File: src/rtl/interfaz_rx_pkg.sv
// Shared definitions for the UART-to-ALU interface blocks (interfaz_rx / interfaz_tx).
package interfaz_rx_pkg;

  typedef enum logic [2:0] {
    ST_IDLE,
    ST_RX_A,
    ST_RX_B,
    ST_RX_OP,
    ST_ISSUE,
    ST_WAIT_TX
  } state_e;

  localparam int FRAME_BYTES            = 9;
  localparam int OPERAND_BYTES          = 4;
  localparam int DEFAULT_TIMEOUT_CYCLES = 1_000_000;

  // Operands arrive MSB first, so each new byte enters at the bottom.
  function automatic logic [31:0] shift_in_byte(input logic [31:0] field, input logic [7:0] b);
    return {field[23:0], b};
  endfunction

endpackage

File: src/rtl/interfaz_rx_timeout_counter.sv
// Inter-byte idle counter; expired is high for the cycle in which the count sits at TIMEOUT_CYCLES-1.
module rx_timeout_counter
  import interfaz_rx_pkg::*;
#(
  parameter int TIMEOUT_CYCLES = DEFAULT_TIMEOUT_CYCLES
) (
  input  logic clk,
  input  logic reset,
  input  logic clear_i,
  input  logic enable_i,
  output logic expired_o
);

  localparam int            CW   = (TIMEOUT_CYCLES > 1) ? $clog2(TIMEOUT_CYCLES) : 1;
  localparam logic [CW-1:0] LAST = CW'(TIMEOUT_CYCLES - 1);

  logic [CW-1:0] cnt_q;

  // NOTE: sequential state uses non-blocking assignments so every flop samples pre-edge values.
  always_ff @(posedge clk or posedge reset) begin
    if (reset) begin
      cnt_q <= '0;
    end else if (clear_i) begin
      cnt_q <= '0;
    end else if (enable_i && (cnt_q != LAST)) begin
      cnt_q <= cnt_q + CW'(1);
    end
  end

  assign expired_o = enable_i && (cnt_q == LAST);

endmodule

File: src/rtl/interfaz_rx.sv
// Assembles 9-byte UART frames (A, B, opcode) into registered ALU operands and handshakes with the Tx side.
module interfaz_rx
  import interfaz_rx_pkg::*;
#(
  parameter int TIMEOUT_CYCLES = DEFAULT_TIMEOUT_CYCLES
) (
  input  logic        clk,
  input  logic        reset,
  input  logic [7:0]  rx_data,
  input  logic        rx_done,
  input  logic        data_done,
  output logic [31:0] op_a,
  output logic [31:0] op_b,
  output logic [7:0]  opcode,
  output logic        new_result,
  output logic        busy,
  output logic        frame_error,
  output logic        overrun
);

  localparam logic [1:0] LAST_IDX = 2'(OPERAND_BYTES - 1);

  state_e      state_q, state_d;
  logic [1:0]  idx_q, idx_d;
  logic [31:0] a_asm_q, a_asm_d;
  logic [31:0] b_asm_q, b_asm_d;
  logic [31:0] op_a_q, op_a_d;
  logic [31:0] op_b_q, op_b_d;
  logic [7:0]  opcode_q, opcode_d;
  logic        overrun_q, overrun_d;
  logic        frame_error_q, frame_error_d;
  logic        byte_accept;
  logic        to_expired;

  rx_timeout_counter #(
    .TIMEOUT_CYCLES(TIMEOUT_CYCLES)
  ) u_timeout (
    .clk      (clk),
    .reset    (reset),
    .clear_i  (byte_accept || (state_q == ST_IDLE)),
    .enable_i (state_q inside {ST_RX_A, ST_RX_B, ST_RX_OP}),
    .expired_o(to_expired)
  );

  // NOTE: every variable gets its hold value first, so no path through the case infers a latch.
  always_comb begin
    state_d       = state_q;
    idx_d         = idx_q;
    a_asm_d       = a_asm_q;
    b_asm_d       = b_asm_q;
    op_a_d        = op_a_q;
    op_b_d        = op_b_q;
    opcode_d      = opcode_q;
    overrun_d     = overrun_q;
    frame_error_d = 1'b0;
    byte_accept   = 1'b0;
    unique case (state_q)
      ST_IDLE: if (rx_done) begin
        a_asm_d     = shift_in_byte(a_asm_q, rx_data);
        idx_d       = 2'd1;
        overrun_d   = 1'b0;
        byte_accept = 1'b1;
        state_d     = ST_RX_A;
      end
      ST_RX_A, ST_RX_B: begin
        if (rx_done) begin
          byte_accept = 1'b1;
          if (state_q == ST_RX_A) a_asm_d = shift_in_byte(a_asm_q, rx_data);
          else                    b_asm_d = shift_in_byte(b_asm_q, rx_data);
          if (idx_q == LAST_IDX) begin
            idx_d   = 2'd0;
            state_d = (state_q == ST_RX_A) ? ST_RX_B : ST_RX_OP;
          end else begin
            idx_d = idx_q + 2'd1;
          end
        end else if (to_expired) begin
          idx_d         = 2'd0;
          frame_error_d = 1'b1;
          state_d       = ST_IDLE;
        end
      end
      ST_RX_OP: begin
        if (rx_done) begin
          byte_accept = 1'b1;
          op_a_d      = a_asm_q;
          op_b_d      = b_asm_q;
          opcode_d    = rx_data;
          state_d     = ST_ISSUE;
        end else if (to_expired) begin
          frame_error_d = 1'b1;
          state_d       = ST_IDLE;
        end
      end
      ST_ISSUE: begin
        if (rx_done) overrun_d = 1'b1;
        state_d = ST_WAIT_TX;
      end
      ST_WAIT_TX: begin
        if (rx_done)   overrun_d = 1'b1;
        if (data_done) state_d   = ST_IDLE;
      end
      default: state_d = ST_IDLE;
    endcase
  end

  // NOTE: the assembly registers are reset too, so a frame cut short by reset leaves nothing behind.
  always_ff @(posedge clk or posedge reset) begin
    if (reset) begin
      state_q       <= ST_IDLE;
      idx_q         <= 2'd0;
      a_asm_q       <= '0;
      b_asm_q       <= '0;
      op_a_q        <= '0;
      op_b_q        <= '0;
      opcode_q      <= '0;
      overrun_q     <= 1'b0;
      frame_error_q <= 1'b0;
    end else begin
      state_q       <= state_d;
      idx_q         <= idx_d;
      a_asm_q       <= a_asm_d;
      b_asm_q       <= b_asm_d;
      op_a_q        <= op_a_d;
      op_b_q        <= op_b_d;
      opcode_q      <= opcode_d;
      overrun_q     <= overrun_d;
      frame_error_q <= frame_error_d;
    end
  end

  assign op_a        = op_a_q;
  assign op_b        = op_b_q;
  assign opcode      = opcode_q;
  assign new_result  = (state_q == ST_ISSUE);
  assign busy        = (state_q == ST_ISSUE) || (state_q == ST_WAIT_TX);
  assign frame_error = frame_error_q;
  assign overrun     = overrun_q;

endmodule

File: config.mk
export PLATFORM = asap7
export DESIGN_NAME = interfaz_rx
export DESIGN_NICKNAME = d
export VERILOG_FILES = /design/src/rtl/interfaz_rx_pkg.sv /design/src/rtl/interfaz_rx_timeout_counter.sv /design/src/rtl/interfaz_rx.sv
export SDC_FILE = /design/constraint.sdc
export NUM_CORES = 1
export LEC_CHECK = 0
export BUFFER_PORTS_ARGS = -buffer_cell BUFx3_ASAP7_75t_R
export CAP_MARGIN = 20
export CORE_ASPECT_RATIO = 1.25
export CORE_UTILIZATION = 33
export CORNER = TC
export CTS_CLUSTER_SIZE = 25
export DETAILED_ROUTE_END_ITERATION = 16
export PLACE_DENSITY = 0.54
export SLEW_MARGIN = 20
export SYNTH_ARGS = -nofsm -noshare
export SYNTH_HDL_FRONTEND = slang
export SYNTH_SLANG_ARGS = --single-unit
File: constraint.sdc
# times in ps, capacitances in fF
create_clock -name clk -period 496 [get_ports clk]
set_input_delay 74.4 -clock clk [delete_from_list [all_inputs] [get_ports clk]]
set_output_delay 74.4 -clock clk [all_outputs]
set_load 5 [all_outputs]
### Yosys cells after proc, flatten, opt, wreduce, memory -nomap -nowiden

Cells that the tools add are included.

* word-level logic and storage cells: 74
* output and inout port bits: 76
* bits of input ports: 12
* bits in registers: 163

* bitwise logic cells: 1
* mux-type cells: 27
* reduce and logical (&&, ||, !) cells: 19
* eq/ne operators: 15
* add/subtract/negate cells: 2

Operator list (count)
* $mux 32: 3
* $pmux 32 s2: 1
* $mux 20: 2
* $add 20x1->20 const B: 1
* $eq 20x20->1 const B: 1
* $ne 20x20->1 const B: 1
* $mux 3: 6
* $pmux 3 s5: 1
* $reduce_and 3->1: 4
* $mux 1: 8
* $mux 2: 4
* $ne 2x2->1 const B: 4
* $eq 3x2->1 const B: 2
* $eq 3x3->1 const B: 2
* $ne 3x3->1 const B: 2
* $reduce_bool 2->1: 3
* $pmux 2 s2: 1
* $reduce_and 4->1: 1
* $reduce_or 2->1: 2
* $reduce_or 4->1: 1
* $eq 3x1->1 const B: 1
* $logic_not 3->1: 1
* $reduce_bool 3->1: 1
* $reduce_or 3->1: 1
* 8 further kinds: 10

### Depth between registers and ports, before layout

Gate-level depths: netlist of run 1.

* depth after elaboration: 6
* depth in mapped cells: 8
* gate-level depth less buffers: 6

### Hierarchy

From an unflattened synthesis of run 1, not the netlist that was laid out.

* cell total of the unflattened synthesis: 679
* area, all modules: 108.898 um^2

Modules (own cells, without submodules)
* interfaz_rx: area each 92.452 um^2, instances 1, sequential area each 54.208 um^2, cells an instance 570
* rx_timeout_counter: area each 16.446 um^2, instances 1, sequential area each 7.582 um^2, cells an instance 109

### Worst setup path after synthesis of run 1

OpenSTA, ideal clock, no wires.

* kind: register to register
* start: register u_timeout.cnt_q[0]
* end: register u_timeout.cnt_q[19]
* data required time: 477.5 ps
* buffers on the path: 0
* period minus slack after synthesis: 332.1 ps
* stages on the path, launching flop included: 7
* setup time: 18.5 ps
* arrival: 313.5 ps
* slack: 163.9 ps
* cell sequence: DFFASRHQNx1 OR4x2 OR5x1 OR5x1 OR3x1 XNOR2x1 AND2x4

* word-level cells in the longest chain between the ends: 3
* elaborated cells between the ends (all ways): 6
* classes of those cells: add/sub (1); eq/ne (1); mux (2); reduce/logical (2)

Ends and longest elaborated chain
* from (decl): RTL line interfaz_rx_timeout_counter.sv:17 `logic [CW-1:0] cnt_q;`
* from (signal assigned): RTL line interfaz_rx_timeout_counter.sv:26 `cnt_q <= cnt_q + CW'(1);`
* $add 20x1->20 or $ne 20x20->1 (tied branches): RTL line interfaz_rx_timeout_counter.sv:26, interfaz_rx_timeout_counter.sv:25
* $mux 20 or $logic_and 1x1->1 (tied branches): RTL line interfaz_rx_timeout_counter.sv:25 `end else if (enable_i && (cnt_q != LAST)) begin`
* $mux 20 or $reduce_bool 2->1 (tied branches)

Several ways; a longest one is shown, not always the timed one. The select of a mux whose other input is x is not followed.
A chain may end at the register's enable or synchronous reset.

### Worst setup path in the final report of run 1

* start: register state_q[1]
* end: register a_asm_q[2]

* word-level cells in the longest chain between the ends: 4
* elaborated cells between the ends (all ways): 10
* classes of those cells: eq/ne (5); mux (1); reduce/logical (4)

Ends and longest elaborated chain
* from (decl): RTL line interfaz_rx.sv:23 `state_e state_q, state_d;`
* from (signal assigned): RTL line interfaz_rx.sv:119 `state_q <= state_d;`
* $eq 3x2->1 or $eq 3x1->1 (tied branches): RTL line interfaz_rx.sv:57, interfaz_rx.sv:68
* $reduce_or 2->1: RTL line interfaz_rx.sv:57 `unique case (state_q)`
* $ne 2x2->1 (no source line) or $reduce_bool 2->1 (tied branches)
* $reduce_and 4->1 (no source line)
* to (signal assigned): RTL line interfaz_rx.sv:121 `a_asm_q <= a_asm_d;`
* to (decl): RTL line interfaz_rx.sv:25 `logic [31:0] a_asm_q, a_asm_d;`

Several ways; a longest one is shown, not always the timed one.

==> results of run 1 <==
[per-layer routing]
metal  share of wire [%]  track usage (%)
M6                     0                0
M2                    41             15.2
M7                     0                0
M4                   6.4             2.15
M5                   2.1             1.57
M3                    50             12.3
[critical path, stage by stage, from the launching register on]
cell         delay [ps]
DFFASRHQNx1         102
INVx1                78
OR2x2               113
OA21x2               49
[power breakdown]
part	leakage, nW	switching, W	internal, W
Sequential	30.2	0.000108	0.000596
Combinational	55.0	0.000421	0.000322
Clock	7.10	0.000163	0.000172
Total	92.3	0.000691	0.00109
[metrics by stage]
stage	instance area, sq um	setup slack, ps	std cells
2_1_floorplan	115	164	858
3_3_place_gp	125	124	1061
3_5_place_dp	125	118	1061
4_1_cts	131	111	1093
5_1_grt	131	88.4	1094
6_report	131	106	1094
[layout make-up]
type                    instances  share of cell area [%]
tie cells                     163                    5.43
flip-flops and latches        163                    47.1
well taps                     148                    3.29
repair buffers                 96                    6.80
inverters                      95                    3.21
clock buffers                  20                    2.91
multi-input cells             397                    30.0
clock inverters                12                    1.23
[Yosys cell counts (all sizes together), types with 2 or more instances]
cell type	n
AND4	2
XOR2	2
AOI211	2
XNOR2	4
INV	95
OR2	16
OR4	3
OA21	88
NOR3	3
OR3	12
AND3	42
AND5	2
AO21	20
NAND2	89
AND2	35
AOI21	51
OAI21	7
BUF	40
OR5	3
OAI22	3
DFFASRHQN	163
NOR2	7
AO221	2
[sequential cells by signal (all words and copies together) (netlist names)]
signal	flops
idx_q	2
u_timeout.cnt_q	20
b_asm_q	32
frame_error	1
op_a	32
a_asm_q	32
op_b	32
opcode	8
state_q	3
overrun	1
[cell families (layout without fill, tap and decap cells)]
logic type | count (synthesis) | count (layout)
xor gates and xnor gates | 6 | 6
AOI/OAI and AO/OA | 177 | 177
buffers and inverters | 135 | 223
and+or+nand+nor | 214 | 214
other | 1 | 163
DFF | 163 | 163
[how the worst max path moves through the flow]
stage	start	endpoint	slack, ps	depth (start not counted)
after detailed placement	state_q[1]	a_asm_q[4]	118	3
after global routing	state_q[1]	a_asm_q[2]	88	3
after global placement	state_q[1]	a_asm_q[4]	124	3
after CTS	state_q[1]	a_asm_q[4]	111	3
final	state_q[1]	a_asm_q[2]	106	3
after floorplan	u_timeout.cnt_q[0]	u_timeout.cnt_q[19]	164	6
==> results.cfg, run 1 <==
[outcome]
status = finished clean

[synthesis]
ys_async_sr_fraction_pct = 100
synthXorXnorAreaFrac_pct = 0.915
synthCells = 696
yosys.area_share.simple_pct = 17.8
synth-main-ff-cell = DFFASRHQNx1
synth.distinct_cells = 31
synth_compound_area_share_pct = 17.7
synth_comb_area_leader = simple AND/OR/NAND/NOR gates
synth_area_sq_um = 108
ys_top_cells_by_area = DFFASRHQNx1 (57%), OA21x2 (8.3%), NAND2x1 (7.2%)
synth_top_cell_by_area = DFFASRHQNx1
synth.yosys.warnings = 1
yosys.area_share.adder_pct = 0
yosysTopAreaCellShare_pct = 57.0
ys_ff_latch = 163
seq_area_frac_synth_pct = 57.0
syn_avg_cell_area_sq_um = 0.156

[timing]
hold_viol = 0
skew_ps = 7.48
rsz0062_at_grt = no
finalCritPeriodShare_pct = 78.7
holdWs_ps = 12.2
slew_headroom_pct = 31.2
setup_tns_ps = 0
tightest_slew_ps = 220
fin_crit_ps = 390
timing.fmax_ghz = 2.56
setup_viol = 0
final_max_slew_viol_count = 0

[clocking]
cts_setup_buffers = 0
ctsHoldBuffers = 0
clock_latency_ps = 87
clockBufferDepth = 2
cts_sinks = 163
cts_resized = 0
clkTransAtPathRegs_ps = 18
htreeDepth = 4
cts_tree = built
cts_buffers = 17
root_buffer = BUFx4

[pwr]
pwr_density_cell_nw_per_um2 = 13600
ir_drop_mv = 4.21
power_w = 0.00178
p_leak_nw = 92.3

[min_path]
hold_path_depth = 3
hold_path_class = primary input to flop
hp-start = data_done
hold_path_end = state_q[2]

[floorplanning]
core_area_sq_um = 323
initial_core_util_pct = 33.6
die_area_sq_um = 405
num_rows = 74
die_h_microns = 22.3
ios = 88
die_w_microns = 18.2

[routing]
routed_wl_mm = 2.07
vias = 6715
routedWlPerCell_microns = 1.89
wl_m3_mm = 1.03
m4_length_microns = 132
wl_m2_microns = 857
ant_nets = 0
drtIter0Drc = 163
remaining_drc_errors = 0
dr.pass1.iters = 4
routed_via_density = 6.14

[cells_and_area]
fill_cells = 1654
fin_nets = 945
multiInputGateArea_sq_um = 39.4
mostFrequentLayoutCells = DFFASRHQNx1 (163), TIEHIx1 (163), INVx1 (94)
seq_area_sq_um = 61.8
area_delta_synth_final_pct = 21.1
drive_above_1_share_pct = 29.1
n_antenna_cell = 0
utilization_pct = 40.7

[setup_path]
required_ps = 560
path_max_fanout = 40
timing.rr.end = a_asm_q[2]
r2r_slack_ps = 106
critPathKind = flop to flop
cp-end-kind = flop
reg2reg_depth = 3
critPathArrivalTime_ps = 454
startpoint_type = flop
reg2reg_from = state_q[1]

[place]
io_buffers = 87
gp_congestion = 0.520
dp_hpwl_mm = 1.44

[global_routing]
grt_max_degree = 97
overflow = 0
grt_pass1_vias = 6067
grt_pass1_wl_mm = 3.27
grt_use_total_pct = 6.34

[flow_run]
max-cap-violations = 0
No activity file was read; power rests on OpenSTA's default activity.
==> run 2, diff against run 1 <==
- PLACE_DENSITY: 0.54 -> 0.52
- clock period: 496 -> 380 ps (I/O delays scaled with it)
==> run 2 against run 1 <==
Compared with the run above: first-iteration DRC count grew 1.2%; setup slack lost 67 ps; clock power grew 30%; critical endpoint is now u_timeout.cnt_q[19].
==> results.cfg, run 2 (synthesized netlist as in run 1, its figures left out) <==
[cells_and_area]
utilization_pct = 41.1
fin_nets = 966
multiInputGateArea_sq_um = 39.4
mostFrequentLayoutCells = DFFASRHQNx1 (163), TIEHIx1 (163), BUFx3 (100)
fill_cells = 1687
area_delta_synth_final_pct = 22.5
n_antenna_cell = 0
seq_area_sq_um = 61.8
drive_above_1_share_pct = 30.6

[clocking]
cts_buffers = 17
root_buffer = BUFx4
clkTransAtPathRegs_ps = 17
htreeDepth = 4
clockBufferDepth = 2
cts_sinks = 163
clock_latency_ps = 87
cts_tree = built

[timing]
fin_crit_ps = 342
finalCritPeriodShare_pct = 89.9
rsz0062_at_grt = no
final_max_slew_viol_count = 0
setup_viol = 0
setup_tns_ps = 0
slew_headroom_pct = 46.7
tightest_slew_ps = 170
hold_viol = 0
skew_ps = 6.20
timing.fmax_ghz = 2.93

[global_routing]
grt_pass1_wl_mm = 3.34
overflow = 0
grt_pass1_vias = 6279
grt_max_degree = 73
grt_use_total_pct = 6.54

[pwr]
p_leak_nw = 93.8
ir_drop_mv = 6.65
pwr_density_cell_nw_per_um2 = 17600

[place]
dp_hpwl_mm = 1.45
io_buffers = 87
gp_congestion = 0.532

[floorplanning]
num_rows = 74
initial_core_util_pct = 33.6
die_w_microns = 18.2
die_area_sq_um = 405
core_area_sq_um = 323
die_h_microns = 22.3
ios = 88

[setup_path]
critPathArrivalTime_ps = 409
reg2reg_depth = 6
slowest_delay_ps = 77
required_ps = 447
startpoint_type = flop
cp_cell_sequence = OR3x1 -> OR5x1 -> OR5x1 -> OR3x1 -> XNOR2x1 -> AND2x4
critPathKind = flop to flop
cp-end-kind = flop
path_max_fanout = 7
critPathSlowestCell = DFFASRHQNx1

[routing]
routedWlPerCell_microns = 1.88
dr.pass1.iters = 3
routed_via_density = 6.15
routed_wl_mm = 2.10
drtIter0Drc = 165
ant_nets = 0
remaining_drc_errors = 0
vias = 6853

[min_path]
hold_path_depth = 3
hold_path_class = primary input to flop

[outcome]
status = finished clean

[flow_run]
max-cap-violations = 0
==> run 2: changes by cell type in the layout (fill, tap and decap cells not counted) <==
cell,change
INVx4,+1
BUFx3,+8
CKINVDCx5p33,+1
INVx3,-1
CKINVDCx6p67,-1
BUFx6f,+3
BUFx24,-1
BUFx2,+11
==> run 2: path summary, 6_finish.rpt <==
path / to / startpoint / slack, ps
max in group asynchronous: u_timeout.cnt_q[1] / reset / 241
min: overrun / rx_done / 9
min reg2reg: overrun / overrun / 58
max: u_timeout.cnt_q[19] / u_timeout.cnt_q[5] / 38
max reg2reg: u_timeout.cnt_q[19] / u_timeout.cnt_q[5] / 38
min in group asynchronous: op_a[28] / reset / 15
==> run 2: worst max-delay path: cells and delay by family (launching register included) <==
family / cells / cell delay (ps)
XOR/XNOR: 1 / 15
flip-flops: 1 / 77
AND/OR/NAND/NOR: 5 / 228
==> run 2: stage by stage <==
step | power (W) | hold slack [ps] | cell area [sq um] | setup slack [ps] | std cells
finish | 0.00234 | 9.07 | 133 | 38.5 | 1115
global placement | 0.00192 | 57.6 | 126 | 49.7 | 1069
detailed placement | 0.00192 | 58.2 | 126 | 46.7 | 1069
global route | 0.00243 | 4.66 | 133 | 30.8 | 1115
CTS | 0.00236 | 1.36 | 132 | 7.70 | 1111
floorplan | 0.00167 | 55.6 | 115 | 47.9 | 858
==> run 2: routing by layer <==
metal / up-vias / global-route usage (%) / wire, microns
M4: 51 / 2.28 / 138
M1: 2586 / - / -
M2: 3969 / 15.2 / 872
M3: 247 / 12.8 / 1040
M6: 0 / 0 / 0
M7: - / 0 / 0
M5: 0 / 1.92 / 47
==> run 2: repair_timing <==
item,CTS,global route
setup endpoints to repair,0,2
setup buffers,0,3
hold endpoints to repair,67,5
gates resized for setup,0,0
hold buffers,10,1
==> run 2: layout make-up <==
type | count | share of cell area [%]
Clock buffer | 20 | 2.88
Clock inverter | 12 | 1.21
Inverter | 95 | 3.18
Multi-Input combinational cell | 397 | 29.7
Sequential cell | 163 | 46.6
Tap cell | 148 | 3.25
Tie cell | 163 | 5.37
Timing Repair Buffer | 117 | 7.86
==> run 2: report_power, final <==
group	internal, W	switching [W]	total [W]
logic	0.000433	0.000569	0.00100
clock network	0.000224	0.000210	0.000435
registers	0.000778	0.000127	0.000905
total	0.00143	0.000906	0.00234
